The PDK used here is IHP SG13G2 with a modified .lib file: the timing, capacitance and power values were changed, while the .lef, .gds and wire RC files are unchanged. All results below are for the modified .lib, and differ from what the original PDK gives.

## src/rtl/mfm_read_sequencer.sv

```systemverilog
// MFM read sequencer: hunts for a run of sync marks in the recovered cell stream,
// then frames (clock, data) cell pairs into bytes until a full sector is read.
module mfm_read_sequencer #(
  parameter logic [15:0] SYNC_WORD     = 16'h4489,
  parameter int          SYNC_MARKS    = 3,
  parameter int          SECTOR_BYTES  = 512,
  parameter int          TIMEOUT_CELLS = 65535
) (
  input  logic       clk_50,
  input  logic       reset,
  input  logic       cell_strobe,
  input  logic       cell_value,
  input  logic       start,
  input  logic       abort,
  output logic       busy,
  output logic [7:0] byte_out,
  output logic       byte_valid,
  output logic [9:0] byte_count,
  output logic       done,
  output logic       error
);

  typedef enum logic [2:0] {
    ST_IDLE,
    ST_HUNT,
    ST_SYNC,
    ST_FRAME,
    ST_DONE,
    ST_FAIL
  } state_t;

  localparam logic [2:0]  SYNC_MARKS_L = 3'(SYNC_MARKS);
  localparam logic [9:0]  SECTOR_L     = 10'(SECTOR_BYTES);
  localparam logic [15:0] TIMEOUT_L    = 16'(TIMEOUT_CELLS);

  state_t      state_q,      state_d;
  logic [14:0] window_q,     window_d;
  logic [2:0]  sync_cnt_q,   sync_cnt_d;
  logic [3:0]  phase_q,      phase_d;
  logic [15:0] tmo_q,        tmo_d;
  logic [6:0]  data_q,       data_d;
  logic [7:0]  byte_out_q,   byte_out_d;
  logic        byte_valid_q, byte_valid_d;
  logic [9:0]  byte_count_q, byte_count_d;

  // Only the older 15 cells are stored; the live 16-cell window always includes
  // the cell arriving this cycle, so matches are seen on the strobe itself.
  logic [15:0] win_next;
  logic [15:0] tmo_next;
  logic        timed_out;

  assign win_next  = {window_q, cell_value};
  assign tmo_next  = tmo_q + 16'd1;
  assign timed_out = (tmo_next == TIMEOUT_L);

  // NOTE: every variable driven here gets a default first, so no path can
  // leave one unassigned and infer a latch.
  always_comb begin
    state_d      = state_q;
    window_d     = window_q;
    sync_cnt_d   = sync_cnt_q;
    phase_d      = phase_q;
    tmo_d        = tmo_q;
    data_d       = data_q;
    byte_out_d   = byte_out_q;
    byte_valid_d = 1'b0;
    byte_count_d = byte_count_q;

    if (abort) begin
      state_d = ST_IDLE;
    end else begin
      case (state_q)
        ST_IDLE: begin
          if (start) begin
            state_d      = ST_HUNT;
            window_d     = '0;
            sync_cnt_d   = '0;
            phase_d      = '0;
            tmo_d        = '0;
            data_d       = '0;
            byte_count_d = '0;
          end
        end

        ST_HUNT: begin
          if (cell_strobe) begin
            window_d = win_next[14:0];
            tmo_d    = tmo_next;
            if (timed_out) begin
              state_d = ST_FAIL;
            end else if (win_next == SYNC_WORD) begin
              sync_cnt_d = 3'd1;
              phase_d    = '0;
              state_d    = (SYNC_MARKS_L == 3'd1) ? ST_FRAME : ST_SYNC;
            end
          end
        end

        ST_SYNC: begin
          if (cell_strobe) begin
            window_d = win_next[14:0];
            tmo_d    = tmo_next;
            phase_d  = phase_q + 4'd1;
            if (timed_out) begin
              state_d = ST_FAIL;
            end else if (phase_q == 4'd15) begin
              if (win_next == SYNC_WORD) begin
                sync_cnt_d = sync_cnt_q + 3'd1;
                if (sync_cnt_q + 3'd1 == SYNC_MARKS_L) state_d = ST_FRAME;
              end else begin
                sync_cnt_d = '0;
                state_d    = ST_HUNT;
              end
            end
          end
        end

        ST_FRAME: begin
          if (cell_strobe) begin
            window_d = win_next[14:0];
            phase_d  = phase_q + 4'd1;
            // Odd phases are data cells; the phase wraps to 0 after the last mark.
            if (phase_q[0]) data_d = {data_q[5:0], cell_value};
            if (cell_value && window_q[0]) begin
              state_d = ST_FAIL;
            end else if (phase_q == 4'd15) begin
              byte_out_d   = {data_q, cell_value};
              byte_valid_d = 1'b1;
              byte_count_d = byte_count_q + 10'd1;
              if (byte_count_q + 10'd1 == SECTOR_L) state_d = ST_DONE;
            end
          end
        end

        ST_DONE: state_d = ST_IDLE;
        ST_FAIL: state_d = ST_IDLE;
        default: state_d = ST_IDLE;
      endcase
    end
  end

  // NOTE: sequential state uses non-blocking assignments only, so every register
  // samples the pre-edge values regardless of statement order.
  always_ff @(posedge clk_50 or posedge reset) begin
    if (reset) begin
      state_q      <= ST_IDLE;
      window_q     <= '0;
      sync_cnt_q   <= '0;
      phase_q      <= '0;
      tmo_q        <= '0;
      data_q       <= '0;
      byte_out_q   <= '0;
      byte_valid_q <= 1'b0;
      byte_count_q <= '0;
    end else begin
      state_q      <= state_d;
      window_q     <= window_d;
      sync_cnt_q   <= sync_cnt_d;
      phase_q      <= phase_d;
      tmo_q        <= tmo_d;
      data_q       <= data_d;
      byte_out_q   <= byte_out_d;
      byte_valid_q <= byte_valid_d;
      byte_count_q <= byte_count_d;
    end
  end

  assign busy       = (state_q == ST_HUNT) || (state_q == ST_SYNC) || (state_q == ST_FRAME);
  assign done       = (state_q == ST_DONE);
  assign error      = (state_q == ST_FAIL);
  assign byte_out   = byte_out_q;
  assign byte_valid = byte_valid_q;
  assign byte_count = byte_count_q;

endmodule

```

## config.mk

```make
export PLATFORM = ihp-sg13g2
export DESIGN_NAME = mfm_read_sequencer
export DESIGN_NICKNAME = d
export VERILOG_FILES = /design/src/rtl/mfm_read_sequencer.sv
export SDC_FILE = /design/constraint.sdc
export NUM_CORES = 1
export LEC_CHECK = 0
export BUFFER_PORTS_ARGS = -buffer_cell sg13g2_buf_2
export CAP_MARGIN = 40
export CORE_MARGIN = 25
export CORE_UTILIZATION = 45
export CTS_BUF_LIST = sg13g2_buf_8
export CTS_CLUSTER_DIAMETER = 60
export DETAILED_ROUTE_END_ITERATION = 8
export GPL_ROUTABILITY_DRIVEN = 0
export LIB_FILES = /design/modified/sg13g2_stdcell_typ_1p20V_25C.lib
export PLACE_DENSITY = 0.67
export SLEW_MARGIN = 15
export SYNTH_ARGS = -nofsm -noshare
export SYNTH_HDL_FRONTEND = slang
export SYNTH_SLANG_ARGS = --single-unit
```

## constraint.sdc

```tcl
create_clock -name clk_50 -period 3.6 [get_ports clk_50]
set_clock_uncertainty 0.05 [all_clocks]
set_input_delay 1.08 -clock clk_50 [delete_from_list [all_inputs] [get_ports clk_50]]
set_output_delay 1.08 -clock clk_50 [all_outputs]
set_load 0.005 [all_outputs]
```

## ihp-sg13g2_excerpts/config.mk

```make
# From ihp-sg13g2/config.mk (excerpt)
# A value set with ?= is a default, which the design's own settings replace.
export DONT_USE_CELLS += \
sg13g2_lgcp_1 \
sg13g2_sighold \
sg13g2_slgcp_1 \
sg13g2_dfrbp_2
export IO_PLACER_V ?= Metal2
export IO_PLACER_H ?= Metal3
export MIN_ROUTING_LAYER    ?= Metal2
export MAX_ROUTING_LAYER    ?= Metal5
```

## ihp-sg13g2_excerpts/tech.lef

```lef
# From ihp-sg13g2/lef/sg13g2_tech.lef (excerpt)
LAYER Metal1
  TYPE ROUTING ;
  DIRECTION HORIZONTAL ;
  PITCH 0.42 ;
  WIDTH 0.16 ;
END Metal1
LAYER Metal2
  TYPE ROUTING ;
  DIRECTION VERTICAL ;
  PITCH 0.48 ;
  WIDTH 0.20 ;
END Metal2
LAYER Metal3
  TYPE ROUTING ;
  DIRECTION HORIZONTAL ;
  PITCH 0.42 ;
  WIDTH 0.20 ;
END Metal3
LAYER Metal4
  TYPE ROUTING ;
  DIRECTION VERTICAL ;
  PITCH 0.48 ;
  WIDTH 0.20 ;
END Metal4
LAYER Metal5
  TYPE ROUTING ;
  DIRECTION HORIZONTAL ;
  PITCH 0.42 ;
  WIDTH 0.20 ;
END Metal5
# From ihp-sg13g2/lef/sg13g2_stdcell.lef (excerpt)
SITE CoreSite
  CLASS CORE ;
  SIZE 0.48 BY 3.78 ;
END CoreSite
```

## ihp-sg13g2_excerpts/setRC.tcl

```tcl
# From ihp-sg13g2/setRC.tcl (excerpt)
# kohm/um and pF/um, for estimates until the routed wires are extracted.
set_layer_rc -layer Metal2 -resistance 2.53519E-03 -capacitance 1.69121E-04
set_layer_rc -layer Metal3 -resistance 1.54329E-03 -capacitance 1.82832E-04
set_layer_rc -layer Metal4 -resistance 6.31424E-04 -capacitance 1.66454E-04
set_layer_rc -layer Metal5 -resistance 6.84051E-04 -capacitance 8.57431E-05
set_wire_rc -signal -resistance 2.07259E-03 -capacitance 1.73072E-04
set_wire_rc -clock -resistance 2.48603E-03 -capacitance 1.44812E-04
```

## ihp-sg13g2_excerpts/modified/cells.lib

```liberty
/* modified .lib (not the original values) */
/* Excerpt of the modified library that the flow read. It holds, for a selection of cell families,
   the type with the most total area after synthesis of the first run. It also covers part of the
   worst setup path after layout of the first run. Some of that path's arcs have their delay table,
   with only the index points near the path's slews and loads. Of an arc's conditions, only those
   that set its delay on the path are kept. The other tables are samples, cut to their first index
   points. Everything else is left out. */
/* /design/modified/sg13g2_stdcell_typ_1p20V_25C.lib (modified) */
library (sg13g2_stdcell_typ_1p20V_25C) {
  delay_model : table_lookup;
  capacitive_load_unit (1,pf);
  leakage_power_unit : "1pW";
  time_unit : "1ns";
  voltage_unit : "1V";
  input_threshold_pct_fall : 50;
  input_threshold_pct_rise : 50;
  nom_voltage : 1.2;
  output_threshold_pct_fall : 50;
  output_threshold_pct_rise : 50;
  slew_lower_threshold_pct_fall : 20;
  slew_lower_threshold_pct_rise : 20;
  slew_upper_threshold_pct_fall : 80;
  slew_upper_threshold_pct_rise : 80;
  power_lut_template (POWER_7x7ds1) {
    variable_1 : input_transition_time;
    variable_2 : total_output_net_capacitance;
  }
  lu_table_template (TIMING_DELAY_7x7ds1) {
    variable_1 : input_net_transition;
    variable_2 : total_output_net_capacitance;
  }
  power_lut_template (passive_POWER_7x1ds1) {
    variable_1 : input_transition_time;
  }
  cell (sg13g2_a21oi_1) {
    area : 9.072;
    cell_leakage_power : 113.332;
    pin (Y) {
      direction : "output";
      function : "!((A1*A2)+B1)";
      timing () {
        related_pin : "A1";
        timing_sense : negative_unate;
        timing_type : combinational;
        cell_rise (TIMING_DELAY_7x7ds1) {
          index_1 ("0.0186, 0.0966");
          index_2 ("0.001, 0.0234");
          values ( \
            "0.0384664, 0.146536", \
            "0.0595712, 0.173153" \
          );
        }
      }
    }
    pin (A1) {
      direction : "input";
      capacitance : 0.00322489;
    }
    pin (A2) {
      direction : "input";
      capacitance : 0.00326295;
    }
    pin (B1) {
      direction : "input";
      capacitance : 0.00307977;
    }
  }
  cell (sg13g2_and2_1) {
    area : 9.072;
    cell_leakage_power : 122.473;
    pin (X) {
      direction : "output";
      function : "(A*B)";
      timing () {
        related_pin : "A";
        timing_sense : positive_unate;
        timing_type : combinational;
        cell_rise (TIMING_DELAY_7x7ds1) {
          index_1 ("0.0186, 0.0966, 0.174");
          index_2 ("0.001, 0.0234, 0.039");
          values ( \
            "0.0437563, 0.0891541, 0.117998", \
            "0.0650016, 0.111042, 0.139836", \
            "0.0789433, 0.125529, 0.154472" \
          );
        }
      }
    }
    pin (A) {
      direction : "input";
      capacitance : 0.00289852;
    }
    pin (B) {
      direction : "input";
      capacitance : 0.00289118;
    }
  }
  cell (sg13g2_buf_2) {
    area : 9.072;
    cell_leakage_power : 183.36;
    pin (X) {
      direction : "output";
      function : "A";
      timing () {
        related_pin : "A";
        timing_sense : positive_unate;
        timing_type : combinational;
        cell_rise (TIMING_DELAY_7x7ds1) {
          index_1 ("0.0186, 0.0966");
          index_2 ("0.001, 0.0468");
          values ( \
            "0.0527042, 0.11863", \
            "0.0878979, 0.15484" \
          );
        }
      }
    }
    pin (A) {
      direction : "input";
      capacitance : 0.00272403;
    }
  }
  cell (sg13g2_dfrbpq_1) {
    area : 48.9888;
    cell_leakage_power : 622.83;
    pin (Q) {
      direction : "output";
      function : "IQ";
      timing () {
        related_pin : "CLK";
        timing_sense : non_unate;
        timing_type : rising_edge;
        cell_rise (TIMING_DELAY_7x7ds1) {
          index_1 ("0.0186, 0.0966");
          index_2 ("0.001, 0.0234, 0.039");
          values ( \
            "0.128176, 0.181676, 0.217195", \
            "0.158984, 0.212956, 0.24857" \
          );
        }
      }
    }
    pin (CLK) {
      direction : "input";
      capacitance : 0.00324053;
      internal_power () {
        rise_power (passive_POWER_7x1ds1) {
          index_1 ("0.0186, 0.0966");
          values ( \
            "0.00662808, 0.0063963" \
          );
        }
      }
    }
    pin (D) {
      direction : "input";
      capacitance : 0.00166096;
    }
    pin (RESET_B) {
      direction : "input";
      capacitance : 0.00595139;
    }
    ff (IQ,IQN) {
      clear : "RESET_B'";
      clocked_on : "CLK";
      next_state : "D";
    }
  }
  cell (sg13g2_inv_1) {
    area : 5.4432;
    cell_leakage_power : 52.2927;
    pin (Y) {
      direction : "output";
      function : "!(A)";
      timing () {
        related_pin : "A";
        timing_sense : negative_unate;
        timing_type : combinational;
        cell_rise (TIMING_DELAY_7x7ds1) {
          index_1 ("0.0186, 0.0966");
          index_2 ("0.001, 0.0234");
          values ( \
            "0.0115162, 0.0475423", \
            "0.0223067, 0.0713322" \
          );
        }
      }
    }
    pin (A) {
      direction : "input";
      capacitance : 0.00335492;
    }
  }
  cell (sg13g2_mux2_1) {
    area : 18.144;
    cell_leakage_power : 160.12;
    pin (X) {
      direction : "output";
      function : "(!S*A0)+(S*A1)";
      timing () {
        related_pin : "A0";
        timing_sense : positive_unate;
        timing_type : combinational;
        cell_rise (TIMING_DELAY_7x7ds1) {
          index_1 ("0.0186, 0.0966");
          index_2 ("0.001, 0.0234, 0.039");
          values ( \
            "0.0723191, 0.136964, 0.177597", \
            "0.104828, 0.169777, 0.210499" \
          );
        }
      }
      internal_power () {
        related_pin : "S";
        rise_power (POWER_7x7ds1) {
          index_1 ("0.0186, 0.0966, 0.174");
          index_2 ("0.001, 0.0234, 0.039");
          values ( \
            "0.00889523, 0.00926822, 0.00929517", \
            "0.00880572, 0.0091598, 0.00921703", \
            "0.00877515, 0.00905984, 0.0091202" \
          );
        }
      }
    }
    pin (A0) {
      direction : "input";
      capacitance : 0.00305861;
    }
    pin (A1) {
      direction : "input";
      capacitance : 0.00317307;
    }
    pin (S) {
      direction : "input";
      capacitance : 0.00555534;
    }
  }
  cell (sg13g2_nand2_1) {
    area : 7.2576;
    cell_leakage_power : 72.3086;
    pin (Y) {
      direction : "output";
      function : "!(A*B)";
    }
    pin (A) {
      direction : "input";
      capacitance : 0.00323224;
    }
    pin (B) {
      direction : "input";
      capacitance : 0.00333549;
    }
  }
  cell (sg13g2_nand3_1) {
    area : 9.072;
    pin (Y) {
      direction : "output";
      function : "!(A*B*C)";
      timing () {
        related_pin : "B";
        timing_sense : negative_unate;
        timing_type : combinational;
        cell_fall (TIMING_DELAY_7x7ds1) {
          index_1 ("0.0966, 0.174, 0.3294");
          index_2 ("0.001, 0.0234");
          values ( \
            "0.0499596, 0.140531", \
            "0.0607552, 0.160405", \
            "0.0753115, 0.194372" \
          );
        }
      }
    }
    pin (A) {
      direction : "input";
      capacitance : 0.00322534;
    }
    pin (B) {
      direction : "input";
      capacitance : 0.00337063;
    }
    pin (C) {
      direction : "input";
      capacitance : 0.00333667;
    }
  }
  cell (sg13g2_nor2_1) {
    area : 7.2576;
    cell_leakage_power : 85.4112;
    pin (Y) {
      direction : "output";
      function : "!(A+B)";
      timing () {
        related_pin : "A";
        timing_sense : negative_unate;
        timing_type : combinational;
        cell_rise (TIMING_DELAY_7x7ds1) {
          index_1 ("0.0186, 0.0966, 0.174");
          index_2 ("0.001, 0.0234");
          values ( \
            "0.0247493, 0.102021", \
            "0.0387103, 0.120384", \
            "0.0462961, 0.136406" \
          );
        }
      }
    }
    pin (A) {
      direction : "input";
      capacitance : 0.00297987;
    }
    pin (B) {
      direction : "input";
      capacitance : 0.00286068;
    }
  }
  cell (sg13g2_o21ai_1) {
    area : 9.072;
    cell_leakage_power : 102.578;
    pin (Y) {
      direction : "output";
      function : "!((A1+A2)*B1)";
      timing () {
        related_pin : "B1";
        timing_sense : negative_unate;
        timing_type : combinational;
        when : "(!A1 * A2)";
        cell_rise (TIMING_DELAY_7x7ds1) {
          index_1 ("0.0186, 0.0966");
          index_2 ("0.001, 0.0234, 0.039");
          values ( \
            "0.013892, 0.0550474, 0.08276", \
            "0.0264958, 0.0780457, 0.106361" \
          );
        }
      }
      internal_power () {
        related_pin : "B1";
        rise_power (POWER_7x7ds1) {
          index_1 ("0.0186, 0.0966");
          index_2 ("0.001, 0.0234, 0.039");
          values ( \
            "0.00124282, 0.0016197, 0.00161411", \
            "0.00113027, 0.00144649, 0.00147509" \
          );
        }
      }
    }
    pin (A1) {
      direction : "input";
      capacitance : 0.00404586;
    }
    pin (A2) {
      direction : "input";
      capacitance : 0.00400872;
    }
    pin (B1) {
      direction : "input";
      capacitance : 0.00385156;
    }
  }
  cell (sg13g2_or4_1) {
    area : 14.5152;
    cell_leakage_power : 163.824;
    pin (X) {
      direction : "output";
      function : "(A+B+C+D)";
      timing () {
        related_pin : "A";
        timing_sense : positive_unate;
        timing_type : combinational;
        cell_rise (TIMING_DELAY_7x7ds1) {
          index_1 ("0.0186, 0.0966");
          index_2 ("0.001, 0.0234, 0.039");
          values ( \
            "0.04053, 0.0823146, 0.108826", \
            "0.066378, 0.108071, 0.134591" \
          );
        }
      }
    }
    pin (A) {
      direction : "input";
      capacitance : 0.00287251;
    }
    pin (B) {
      direction : "input";
      capacitance : 0.00277184;
    }
    pin (C) {
      direction : "input";
      capacitance : 0.00273547;
    }
    pin (D) {
      direction : "input";
      capacitance : 0.00264434;
    }
  }
  cell (sg13g2_xnor2_1) {
    area : 14.5152;
    cell_leakage_power : 218.139;
    pin (Y) {
      direction : "output";
      function : "!(A^B)";
      timing () {
        related_pin : "A";
        timing_sense : non_unate;
        timing_type : combinational;
        cell_rise (TIMING_DELAY_7x7ds1) {
          index_1 ("0.0186, 0.0966");
          index_2 ("0.001, 0.0234");
          values ( \
            "0.0511323, 0.17523", \
            "0.0770215, 0.205468" \
          );
        }
      }
    }
    pin (A) {
      direction : "input";
      capacitance : 0.00505961;
    }
    pin (B) {
      direction : "input";
      capacitance : 0.00457948;
    }
  }
}
```

# results with the modified .lib
Yosys cells after proc, flatten, opt, wreduce, memory -nomap -nowiden
Index checks and enable logic that the tools add are counted.

Register bits: 67. Output and inout bits: 22. Logic and storage cells: 118.

Add/sub/neg operators: 4. Eq/ne operators: 33. Muxes and demuxes: 50. Bitwise gates (word level): 2. Reductions and logical operators: 20.

Operator list (number): $mux W3 (22); $mux W10 (4); $mux W16 (2); $pmux W16 S2 (1); $mux W15 (2); $pmux W15 S2 (1); $ne A2 B2 Y1 const B (11); $mux W7 (3); $mux W4 (5); $pmux W10 S2 (1); $reduce_and A9 Y1 (2); $add A16 B1 Y16 const B (1); $eq A16 B15 Y1 const B (1); $eq A16 B16 Y1 const B (1); $ne A4 B4 Y1 const B (4); $pmux W7 S2 (1); $ne A3 B3 Y1 const B (4); $pmux W3 S4 (1); $pmux W4 S3 (1); $add A10 B1 Y10 const B (1); $eq A10 B10 Y1 const B (1); $reduce_and A5 Y1 (2); $eq A3 B2 Y1 const B (3); $pmux W3 S3 (1); 19 further kinds (33).

Logic depth before layout (Yosys ltp)
Gate-level depths: netlist of the first run.

Word-level depth: 9. Mapped depth: 10. Mapped depth without buffers: 6.

Worst setup path before layout of the first run
No wires, ideal clock.

Path type: in2reg. From: input port abort. To: register byte_out_q[1], in the netlist byte_out[1]. Library setup time: 0.099 ns. Data arrival time: 1.689 ns. Slack: 1.761 ns. Stages: 7. Path buffers: 2. Path through: inv_1 nand2_1 nor4_2 and2_1 buf_8 buf_16 mux2_1.

Cells in the longest elaborated chain, start to end: 2.

RTL lines: start: declaration (RTL line 14) `input logic abort,`; $not A1 Y1 (no line); $reduce_and A5 Y1 (no line); end signal: assignment (RTL line 162) `byte_out_q <= byte_out_d;`; end: declaration (RTL line 42) `logic [7:0] byte_out_q, byte_out_d;`.

Every way passes these cells. A chain may end at the register's enable or synchronous reset.

Worst setup path in the final report of the first run
From: input port cell_strobe. To: register window_q[12].

Cells in the longest elaborated chain, start to end: 2.

RTL lines: start: declaration (RTL line 11) `input logic cell_strobe,`; $ne A2 B1 Y1 (no line); $reduce_and A4 Y1 (no line); end signal: assignment (RTL line 157) `window_q <= window_d;`; end: declaration (RTL line 37) `logic [14:0] window_q, window_d;`.

Every way passes these cells.

The excerpt's cells in the synthesized netlist of the first run
Cells by type: dfrbpq_1 (number 67, total area 3282.2 µm²); o21ai_1 (number 62, total area 562.5 µm²); mux2_1 (number 16, total area 290.3 µm²); nand2_1 (number 39, total area 283.0 µm²); nand3_1 (number 30, total area 272.2 µm²); nor2_1 (number 28, total area 203.2 µm²); inv_1 (number 31, total area 168.7 µm²); a21oi_1 (number 17, total area 154.2 µm²); and2_1 (number 8, total area 72.6 µm²); buf_2 (number 8, total area 72.6 µm²); xnor2_1 (number 4, total area 58.1 µm²); or4_1 (number 3, total area 43.5 µm²); types not in the excerpt (21) (number 86, total area 1014.1 µm²); all cells (number 399, total area 6477.3 µm²).

Cell delays on the worst setup path of the routed design of the first run
With extracted wires. A load is pins plus wire; the timer also models wire resistance, so a delay can differ from the table's value at that load.

Path type: in2reg. Input arrival: 1.0800 ns.

Arc by arc: buf_2 (pins A->X, edges rise->rise, wire delay to the input 0.0001 ns, input slew 0.0002 ns, output load 0.0200 pF, arc delay 0.0716 ns, arrival at the output 1.1517 ns); mux2_1 (pins A0->X, edges rise->rise, wire delay to the input 0.0001 ns, input slew 0.0469 ns, output load 0.0098 pF, arc delay 0.1094 ns, arrival at the output 1.2612 ns); and2_1 (pins A->X, edges rise->rise, wire delay to the input 0.0001 ns, input slew 0.0517 ns, output load 0.0228 pF, arc delay 0.0972 ns, arrival at the output 1.3585 ns); buf_1 (pins A->X, edges rise->rise, wire delay to the input 0.0003 ns, input slew 0.0673 ns, output load 0.0232 pF, arc delay 0.1275 ns, arrival at the output 1.4863 ns); buf_1 (pins A->X, edges rise->rise, wire delay to the input 0.0002 ns, input slew 0.0949 ns, output load 0.0259 pF, arc delay 0.1460 ns, arrival at the output 1.6325 ns); buf_1 (pins A->X, edges rise->rise, wire delay to the input 0.0003 ns, input slew 0.1051 ns, output load 0.0328 pF, arc delay 0.1669 ns, arrival at the output 1.7996 ns); buf_1 (pins A->X, edges rise->rise, wire delay to the input 0.0003 ns, input slew 0.1310 ns, output load 0.0346 pF, arc delay 0.1784 ns, arrival at the output 1.9784 ns); nand3_1 (pins B->Y, edges rise->fall, wire delay to the input 0.0007 ns, input slew 0.1382 ns, output load 0.0062 pF, arc delay 0.0779 ns, arrival at the output 2.0569 ns); o21ai_1 (pins B1->Y, edges fall->rise, wire delay to the input 0.0000 ns, input slew 0.0534 ns, output load 0.0040 pF, arc delay 0.0256 ns, arrival at the output 2.0825 ns).

Data arrival time: 2.0825 ns. Data required time: 3.6600 ns. Slack: 1.5775 ns.

# results with the modified .lib
==> results of run 1 <==
[power breakdown]
| part | switching (mW) | internal [mW] |
|---|---|---|
| combinational | 0.164 | 0.0688 |
| sequential | 0.0181 | 0.625 |
| clock | 0.237 | 0.243 |
| total | 0.419 | 0.937 |
[worst max-delay path: cells and delay by family]
kind                   cells  cell delay (ps)
AO/OA/AOI/OAI              1               30
buffers and inverters      5              700
multiplexers               1              110
AND/OR/NAND/NOR            2              180
[cell type report]
| cell class | count | area, um^2 | area share |
|---|---|---|---|
| Sequential cell | 67 | 3280 | 0.456 |
| Clock inverter | 13 | 70.8 | 0.00982 |
| Timing Repair Buffer | 56 | 455 | 0.0632 |
| Multi-Input combinational cell | 286 | 2830 | 0.392 |
| Inverter | 31 | 169 | 0.0234 |
| Clock buffer | 17 | 401 | 0.0557 |
[sequential cells by signal, summed over array words and instances, names as in the netlist]
signal,flops
byte_out,8
byte_count,10
phase_q,4
data_q,7
tmo_q,16
state_q,3
sync_cnt_q,3
byte_valid,1
window_q,15
[cells in the mapped netlist]
library cell  count
buf_1             3
and3_1            3
xnor2_1           4
nor2b_1           3
nor2_1           28
inv_1            31
nand2b_1         11
nor3_1           12
nand3_1          30
or2_1             4
dfrbpq_1         67
a221oi_1          1
buf_16            1
nand4_1          10
nor2_2            2
o21ai_1          62
nor4_1            7
or4_1             3
or3_1             1
nand2_1          39
a22oi_1           4
mux2_1           16
nor4_2            2
a21o_1            8
xor2_1            4
nand3b_1          4
buf_8             2
a21oi_1          17
buf_4             1
and4_1            2
and2_1            8
a21oi_2           1
buf_2             8
[layer usage]
metal   track usage  part of all wire
Metal2        0.135              0.53
Metal5            0                 0
Metal4      0.00188             0.019
Metal3       0.0868              0.45
[logic make-up after synthesis]
family                 Yosys count  synth area share
flip-flops                      67             0.507
AO/OA/AOI/OAI                   93             0.138
XOR/XNOR                         8            0.0179
buffers and inverters           46            0.0571
AND/OR/NAND/NOR                169             0.236
multiplexers                    16            0.0448
[stage by stage]
stage	hold slack, ps	setup WS [ps]	std cells	power (mW)
3_5_place_dp	161	1370	440	0.879
3_3_place_gp	159	1420	440	0.875
6_report	165	1580	470	1.36
5_1_grt	173	1480	470	1.43
2_1_floorplan	152	1560	399	0.822
4_1_cts	168	1590	470	1.37
[final timing paths]
path,from,endpoint,cells after the start
max,cell_strobe,window_q[12],9
max reg2reg,state_q[2],window_q[12],9
min,window_q[14],window_q[14],2
min reg2reg,window_q[14],window_q[14],2
max in group asynchronous,reset,tmo_q[2],5
min in group asynchronous,reset,data_q[1],3
==> flow_summary_export.csv, run 1 <==
group,metric,value,unit
status,status,"finished with violations",
status,violations,"fanout limit",
die,ioPinCount,28,
global_routing,grt_pass1_wl,18100,um
place,port-buffer-count,27,
setup_path,critPathSlowestCell,"buf_1",
cts,cts_setup_buffers,0,
die,core_area,14000,um^2
setup_path,critical_path.max_stage_delay,180,ps
worst_hold_path,hp-class,"reg -> reg",
die,die_y,170,um
timing,slew_viol_final,0,
setup_path,cp-end-kind,"flop",
power,peakVddDrop,6.75,mV
timing,setup_viol,0,
detailed_routing,wl_per_cell,23.5,um
setup_path,regToRegSetupSlack,2190,ps
setup_path,cp_common_cell,"buf_1",
synthesis,yosysSeqAreaShare,0.507,
die,die_w,170,um
synthesis,yosysWarnings,1,
cts,cts_root_buf,"buf_8",
finish,diodes,0,
detailed_routing,ant_nets,0,
detailed_routing,route.metal4.wl,214,um
detailed_routing,wirelength,11100,um
finish,final_nets,465,
setup_path,crit_arrival,2080,ps
cts,h-tree-depth,4,
detailed_routing,drt_iter0_drc,160,
synthesis,ys_ff_latch,67,
setup_path,crit_fanout,7,
setup_path,startpoint_type,"input port",
synthesis,netlist_instances,399,
timing,drv_fanout,1,
die,start_util,0.462,
power,cellPowerDensity,188,nW/um^2
detailed_routing,wl_metal3,5010,um
synthesis,synth_top_area_frac,0.507,
finish,final_util,0.514,
finish,final_cell_area,7200,um^2
global_routing,track_usage,0.0545,
cts,cts_hold_buffers,0,
die,die_area,28900,um^2
cts,clock_path_buffers,2,
finish,layout_commonest_cell,"dfrbpq_1",
finish,area_growth,11.2,%
synthesis,netlist_top_cells_area,"dfrbpq_1 (51%), o21ai_1 (8.7%), mux2_1 (4.5%), nand2_1 (4.4%), nand3_1 (4.2%)",
finish,drive_gt1_frac,0.104,
synthesis,syn_nets,405,
timing,fmax,494,MHz
die,rows,31,
setup_path,crit_chain,"buf_2 > mux2_1 > and2_1 > buf_1 > buf_1 > buf_1 > buf_1 > nand3_1 > o21ai_1",
timing,final.min_clock_period,2020,ps
synthesis,syn_area_per_cell,16.2,um^2
place,dpl_cell_area,6730,um^2
power,leakage,359,nW
finish,nFillCells,793,
global_routing,grt_max_degree,17,
place,hpwl,8370,um
synthesis,synth_largest_area_cell,"dfrbpq_1",
timing,worst_pin_slew,331,ps
global_routing,grt_pass1_vias,2986,
global_routing,grt_antenna_before_repair,0,
cts,clock_sinks,67,
cts,cts_buffers,17,
timing,rsz0062_at_grt,"no",
timing,finalCritPeriodShare,0.562,
flow_run,cap_violations,0,
timing,fin_setup_tns,0,ps
detailed_routing,drc,0,
timing,relSlewSlack,0.868,
detailed_routing,viasPerCell,6.27,
synthesis,syn_area,6480,um^2
detailed_routing,vias,2947,
cts,clk_latency,220,ps
die,n_tap_cell,0,
timing,hold_viol,0,
global_routing,gr-total-overflow,0,
setup_path,cp_data_required_time,3660,ps
setup_path,path_class,"in -> reg",
detailed_routing,drt-metal2-wl,5830,um
cts,cts_resized,0,
cts,cts_tree,"done",
cts,clk_pin_slew,30,ps
finish,mostFrequentLayoutCells,"dfrbpq_1 (67), o21ai_1 (62), inv_1 (44)",
synthesis,synth.distinct_cells,33,
detailed_routing,firstDrtPassIters,4,
(Power assumes the default switching activity.)
==> run 2: changes to the inputs <==
--- a/config.mk
+++ b/config.mk
@@ -5,6 +5,7 @@
 export SDC_FILE = /design/constraint.sdc
 export NUM_CORES = 1
 export LEC_CHECK = 0
+export ABC_AREA = 1
 export BUFFER_PORTS_ARGS = -buffer_cell sg13g2_buf_2
 export CAP_MARGIN = 40
 export CORE_MARGIN = 25
@@ -14,7 +15,7 @@
 export DETAILED_ROUTE_END_ITERATION = 8
 export GPL_ROUTABILITY_DRIVEN = 0
 export LIB_FILES = /design/modified/sg13g2_stdcell_typ_1p20V_25C.lib
-export PLACE_DENSITY = 0.67
+export PLACE_DENSITY = 0.7
 export SLEW_MARGIN = 15
 export SYNTH_ARGS = -nofsm -noshare
 export SYNTH_HDL_FRONTEND = slang
==> constraint.sdc (replaced) <==
create_clock -name clk_50 -period 1.83 [get_ports clk_50]
set_clock_uncertainty 0.05 [all_clocks]
set_input_delay 0.549 -clock clk_50 [delete_from_list [all_inputs] [get_ports clk_50]]
set_output_delay 0.549 -clock clk_50 [all_outputs]
set_load 0.005 [all_outputs]
# results with the modified .lib
==> run 2 against run 1 <==
Effect of this change:
- sequential cell count is the same
- routed wire length grew 2.0%
- clock power grew 97%
- design area grew 0.68%
- worst setup slack lost 1000 ps
- cell count grew 10%
- power grew to 2.7 times the previous value
- register-to-register slack lost 1500 ps
- combinational power grew to 4.5 times the previous value
- critical path depth shrank 6
- the flow still finishes with violations (fanout limit)
- first-iteration DRC count grew 27%
- highest routed layer is now Metal5
- critical path type is now reg -> out
- via count grew 6.0%
==> flow_summary_export.csv, run 2 <==
group,metric,value,unit
power,p_clk_frac,0.253,
timing,slew_viol_final,0,
global_routing,gr-total-overflow,0,
cts,cts_hold_buffers,0,
worst_hold_path,hp-class,"reg -> reg",
power,p_seq_frac,0.463,
global_routing,use_metal3,0.0903,
synthesis,netlist_top_cells_area,"dfrbpq_1 (51%), o21ai_1 (7.5%), inv_1 (6.4%), nand2_1 (6.2%), nor2_1 (5.5%)",
setup_path,cp_data_required_time,1230,ps
die,die_y,169,um
detailed_routing,wl_per_cell,21.8,um
die,die_area,28700,um^2
detailed_routing,drt_iter0_drc,203,
synthesis,synth.distinct_cells,27,
cts,clock_path_buffers,2,
setup_path,crit_arrival,660,ps
synthesis,yosysSeqAreaShare,0.511,
cts,cts_tree,"done",
finish,mostFrequentLayoutCells,"inv_1 (89), dfrbpq_1 (67), nand2_1 (55)",
synthesis,syn_nets,449,
cts,clock_sinks,67,
place,hpwl,8750,um
die,die_w,169,um
finish,nFillCells,812,
timing,worst_pin_slew,210,ps
detailed_routing,viasPerCell,6.04,
finish,diodes,0,
power,p_sw_frac,0.392,
global_routing,use_metal4,0,
synthesis,yosysMostFrequentCell,"inv_1",
synthesis,ys_ff_latch,67,
finish,area_growth,13.0,%
timing,fin_setup_tns,0,ps
finish,drive_gt1_frac,0.149,
die,start_util,0.462,
global_routing,metal2_usage,0.140,
timing,fmax,795,MHz
cts,cts_setup_buffers,0,
detailed_routing,wirelength,11300,um
power,leakage,350,nW
synthesis,syn_area_per_cell,14.5,um^2
timing,rsz0062_at_grt,"no",
global_routing,grt_pass1_vias,3112,
setup_path,crit_fanout,6,
finish,final_nets,512,
status,violations,"fanout limit",
setup_path,path_class,"reg -> out",
timing,setup_viol,0,
die,rows,31,
cts,h-tree-depth,4,
place,dpl_cell_area,6780,um^2
finish,largest_register_ffs,16,
setup_path,startpoint_type,"flop",
detailed_routing,ant_nets,0,
timing,hold_viol,0,
power,p_comb_frac,0.284,
synthesis,netlist_instances,443,
finish,regMostFlops,"tmo_q",
detailed_routing,firstDrtPassIters,4,
setup_path,cp-end-kind,"output pin",
cts,cts_buffers,17,
die,core_area,13900,um^2
power,peakVddDrop,5.93,mV
status,status,"finished with violations",
power,p_sw,1.46,mW
place,port-buffer-count,27,
global_routing,track_usage,0.0562,
global_routing,grt_pass1_wl,18600,um
timing,final.min_clock_period,1260,ps
global_routing,grt_antenna_before_repair,0,
timing,drv_fanout,1,
die,ioPinCount,28,
cts,clk_latency,210,ps
synthesis,syn_area,6420,um^2
global_routing,grt_max_degree,17,
flow_run,cap_violations,0,
timing,finalCritPeriodShare,0.688,
global_routing,gr-max-usage-layer,"Metal2",
synthesis,synth-main-ff-cell,"dfrbpq_1",
detailed_routing,vias,3124,
cts,cts_root_buf,"buf_8",
timing,relSlewSlack,0.916,
synthesis,synth_top_area_frac,0.511,
detailed_routing,drc,0,
cts,cts_resized,0,
finish,layout_commonest_cell,"inv_1",
power,cellPowerDensity,514,nW/um^2
synthesis,synth_largest_area_cell,"dfrbpq_1",
synthesis,netlist_top_cells_count,"inv_1 (76), dfrbpq_1 (67), nand2_1 (55), o21ai_1 (53), nor2_1 (49)",
die,n_tap_cell,0,
cts,clk_pin_slew,30,ps
synthesis,yosysWarnings,1,
power,internal_power,2.27,mW
finish,final_cell_area,7250,um^2
run 2: power by group through the flow:
stage               registers [mW]  logic, mW  clock network, mW
global route                  1.76       1.22               1.03
CTS                           1.73       1.06              0.968
detailed placement            1.73       1.05                  0
floorplan                     1.67      0.787                  0
global placement              1.73       1.03                  0
finish                        1.73       1.06              0.944
run 2: cells by family (layout without fill, tap and decap cells):
family | Yosys count | in the layout | synth area share
buffers and inverters | 87 | 161 | 0.0797
xor gates and xnor gates | 2 | 2 | 0.00452
muxes | 1 | 1 | 0.00283
AOI/OAI and AO/OA | 81 | 81 | 0.118
and+or+nand+nor | 205 | 205 | 0.284
DFF | 67 | 67 | 0.511
run 2: stage by stage:
step                      utilization  instances  hold WS, ps  setup slack, ps  power [mW]
after global routing            0.522        517          172              495        4.02
after CTS                       0.522        517          165              548        3.75
final                           0.522        517          163              572        3.73
after detailed placement        0.488        487          158              447        2.79
after global placement          0.488        487          156              469        2.76
after floorplan                     -        443          151              324        2.46
run 2: path summary, 6_finish.rpt:
path / startpoint / end / slack, ps / depth (start not counted)
worst max-delay path: state_q[0] / busy / 570 / 3
worst min-delay path: byte_out[6] / byte_out[6] / 160 / 2
worst max register to register: state_q[2] / tmo_q[11] / 700 / 10
worst min register to register: byte_out[6] / byte_out[6] / 160 / 2
max in group asynchronous: reset / tmo_q[6] / 740 / 4
min in group asynchronous: reset / phase_q[0] / 550 / 2
run 2: layout make-up:
type | count | area [um^2] | area share
Clock buffer | 17 | 401 | 0.0553
Clock inverter | 13 | 70.8 | 0.00976
Sequential cell | 67 | 3280 | 0.453
Timing Repair Buffer | 52 | 435 | 0.0600
Multi-Input combinational cell | 289 | 2620 | 0.362
Inverter | 79 | 439 | 0.0605
run 2: worst max-delay path: stages, from the launching register on:
cell and delay (ps):
dfrbpq_1 200, inv_1 60, a21oi_1 90, buf_2 100
run 2: per-layer routing:
metal   up-vias  part of all wire  wire length (um)
Metal5        -           0.00062                 7
Metal4        2             0.037               417
Metal3       79              0.44              4980
Metal2     1398              0.52              5870
Metal1     1645                 -                 -
==> run 3: changes to the inputs <==
==> constraint.sdc (replaced) <==
create_clock -name clk_50 -period 1 [get_ports clk_50]
set_clock_uncertainty 0.05 [all_clocks]
set_input_delay 0.3 -clock clk_50 [delete_from_list [all_inputs] [get_ports clk_50]]
set_output_delay 0.3 -clock clk_50 [all_outputs]
set_load 0.005 [all_outputs]
# results with the modified .lib
==> run 3 against run 2 <==
Effect of this change:
- the flow finishes with violations (fanout limit, setup timing)
- die area stayed put
- critical path depth is 11 higher
- count of clock-buffer cells in the layout stayed put
- worst setup slack lost 640 ps
- clock power is 82% higher
- core utilization increased by 5.5 points
==> flow_summary_export.csv, run 3 (synthesized netlist as in run 2, its figures left out) <==
group,metric,value,unit
global_routing,grt_antenna_before_repair,0,
timing,hold_ws,162,ps
cts,cts_root_buf,"buf_8",
finish,final_nets,577,
power,internal_power,4.42,mW
timing,hold_viol,0,
setup_path,startpoint_type,"flop",
finish,final_cell_area,8010,um^2
cts,clock_path_buffers,2,
die,core_area,13900,um^2
global_routing,track_usage,0.0603,
status,violations,"fanout limit, setup timing",
finish,area_growth,24.9,%
die,die_y,169,um
die,n_tap_cell,0,
detailed_routing,ant_nets,0,
die,die_area,28700,um^2
worst_hold_path,hp-class,"reg -> reg",
timing,slew_viol_final,0,
power,p_sw_frac,0.390,
cts,clock_sinks,67,
detailed_routing,firstDrtPassIters,5,
finish,nFillCells,801,
cts,clk_pin_slew,30,ps
place,dpl_cell_area,7360,um^2
place,port-buffer-count,27,
power,p_sw,2.83,mW
die,die_w,169,um
power,p_comb_frac,0.332,
global_routing,grt_max_degree,17,
cts,cts_hold_buffers,0,
setup_path,path_class,"reg -> reg",
power,p_seq_frac,0.430,
finish,fin_cells,582,
setup_path,cp-end-kind,"flop",
detailed_routing,wirelength,12100,um
setup_path,critical_path.max_stage_delay,150,ps
timing,final.min_clock_period,1070,ps
timing,setup_viol,11,
die,start_util,0.462,
timing,relSlewSlack,0.951,
die,rows,31,
cts,cts_buffers,17,
finish,layout_commonest_cell,"inv_1",
finish,diodes,0,
setup_path,reg2reg_depth,14,
flow_run,cap_violations,0,
finish,multi_input_area,2680,um^2
setup_path,crit_fanout,3,
timing,worst_pin_slew,123,ps
power,cellPowerDensity,905,nW/um^2
setup_path,crit_arrival,1140,ps
timing,fmax,938,MHz
status,status,"finished with violations",
setup_path,crit_chain,"nand2_2 > nor2_2 > nand3_1 > buf_1 > nor2b_1 > nor2_2 > nand3b_1 > nor3_1 > nand2_1 > nor3_2 > nor2b_1 > nor2b_2 > nor2_2 > nor2_2",
setup_path,critPathSlowestCell,"dfrbpq_2",
global_routing,grt_pass1_vias,3346,
cts,clk_latency,210,ps
setup_path,crit_end,"state_q[0]",
timing,finalCritPeriodShare,1.07,
setup_path,r2r-start,"tmo_q[3]",
finish,regMostFlops,"tmo_q",
cts,h-tree-depth,4,
setup_path,cp_common_cell,"nor2_2",
finish,regArea,3300,um^2
cts,cts_tree,"done",
power,p_clk_frac,0.237,
detailed_routing,drc,0,
global_routing,gr-total-overflow,0,
finish,mostFrequentLayoutCells,"inv_1 (88), buf_1 (60), dfrbpq_1 (59)",
timing,drv_fanout,1,
place,dp_cells,540,
detailed_routing,wl_per_cell,20.7,um
detailed_routing,drt_iter0_drc,228,
finish,largest_register_ffs,16,
place,hpwl,9310,um
power,peakVddDrop,17.6,mV
power,leakage,325,nW
finish,final_util,0.577,
finish,drive_gt1_frac,0.218,
setup_path,cp_data_required_time,1070,ps
die,ioPinCount,28,
timing,rsz0062_at_grt,"yes",
global_routing,grt_pass1_wl,20000,um
setup_path,r2r-end,"state_q[0]",
detailed_routing,viasPerCell,5.74,
detailed_routing,vias,3341,
timing,setup_slack,-66.1,ps
setup_path,crit_start,"tmo_q[3]",
setup_path,regToRegSetupSlack,-70,ps
==> run 3: final cells by class <==
type | instances | share of cell area
sequential | 67 | 0.411
clock buffer | 17 | 0.0500
inverter | 79 | 0.0550
clock inverter | 13 | 0.00883
multi-input combinational | 289 | 0.334
timing repair buffer | 117 | 0.140
==> run 3: critical path: cells and delay by family (launching register included) <==
kind | cells | cell delay [ps]
and+or+nand+nor | 13 | 690
DFF | 1 | 150
buffers and inverters | 1 | 90
==> run 3: metrics by stage <==
step	total power [mW]	setup slack (ps)	TNS (ps)
after global placement	5.32	-16.0	-150
after floorplan	4.50	74.3	0
after detailed placement	5.41	-45.4	-783
after CTS	7.19	-31.3	-143
final	7.25	-66.1	-454
after global routing	7.83	-159	-1460
==> run 3: worst min-delay path by stage <==
stage,startpoint,end,slack (ps),depth (start not counted)
5_1_grt,byte_out[6],byte_out[6],170,2
3_5_place_dp,byte_out[3],byte_out[3],160,2
6_report,byte_out[5],byte_out[5],160,2
3_3_place_gp,byte_out[4],byte_out[4],160,2
2_1_floorplan,data_q[6],data_q[6],150,2
4_1_cts,byte_out[6],byte_out[6],170,2
==> run 3: power by group through the flow <==
stage	Sequential, mW	Combinational [mW]	Clock [mW]
after floorplan	3.06	1.44	0
after global placement	3.10	2.23	0
after detailed placement	3.12	2.29	0
after CTS	3.11	2.32	1.76
after global routing	3.19	2.75	1.89
final	3.12	2.41	1.72
==> run 3: layer usage <==
metal,wire length (um),part of all wire,track usage,up-vias
Metal5,12,0.0010,0,-
Metal4,430,0.036,0.000472,2
Metal2,6310,0.52,0.153,1477
Metal1,-,-,-,1773
Metal3,5290,0.44,0.0946,89
==> run 3: repair_timing <==
item / 4_1_cts / 5_1_grt
endpoints found under the setup margin: 12 / 58
gates resized for setup: 9 / 17
setup buffers: 7 / 8
pin swaps: 3 / 16
cloned: 0 / 0
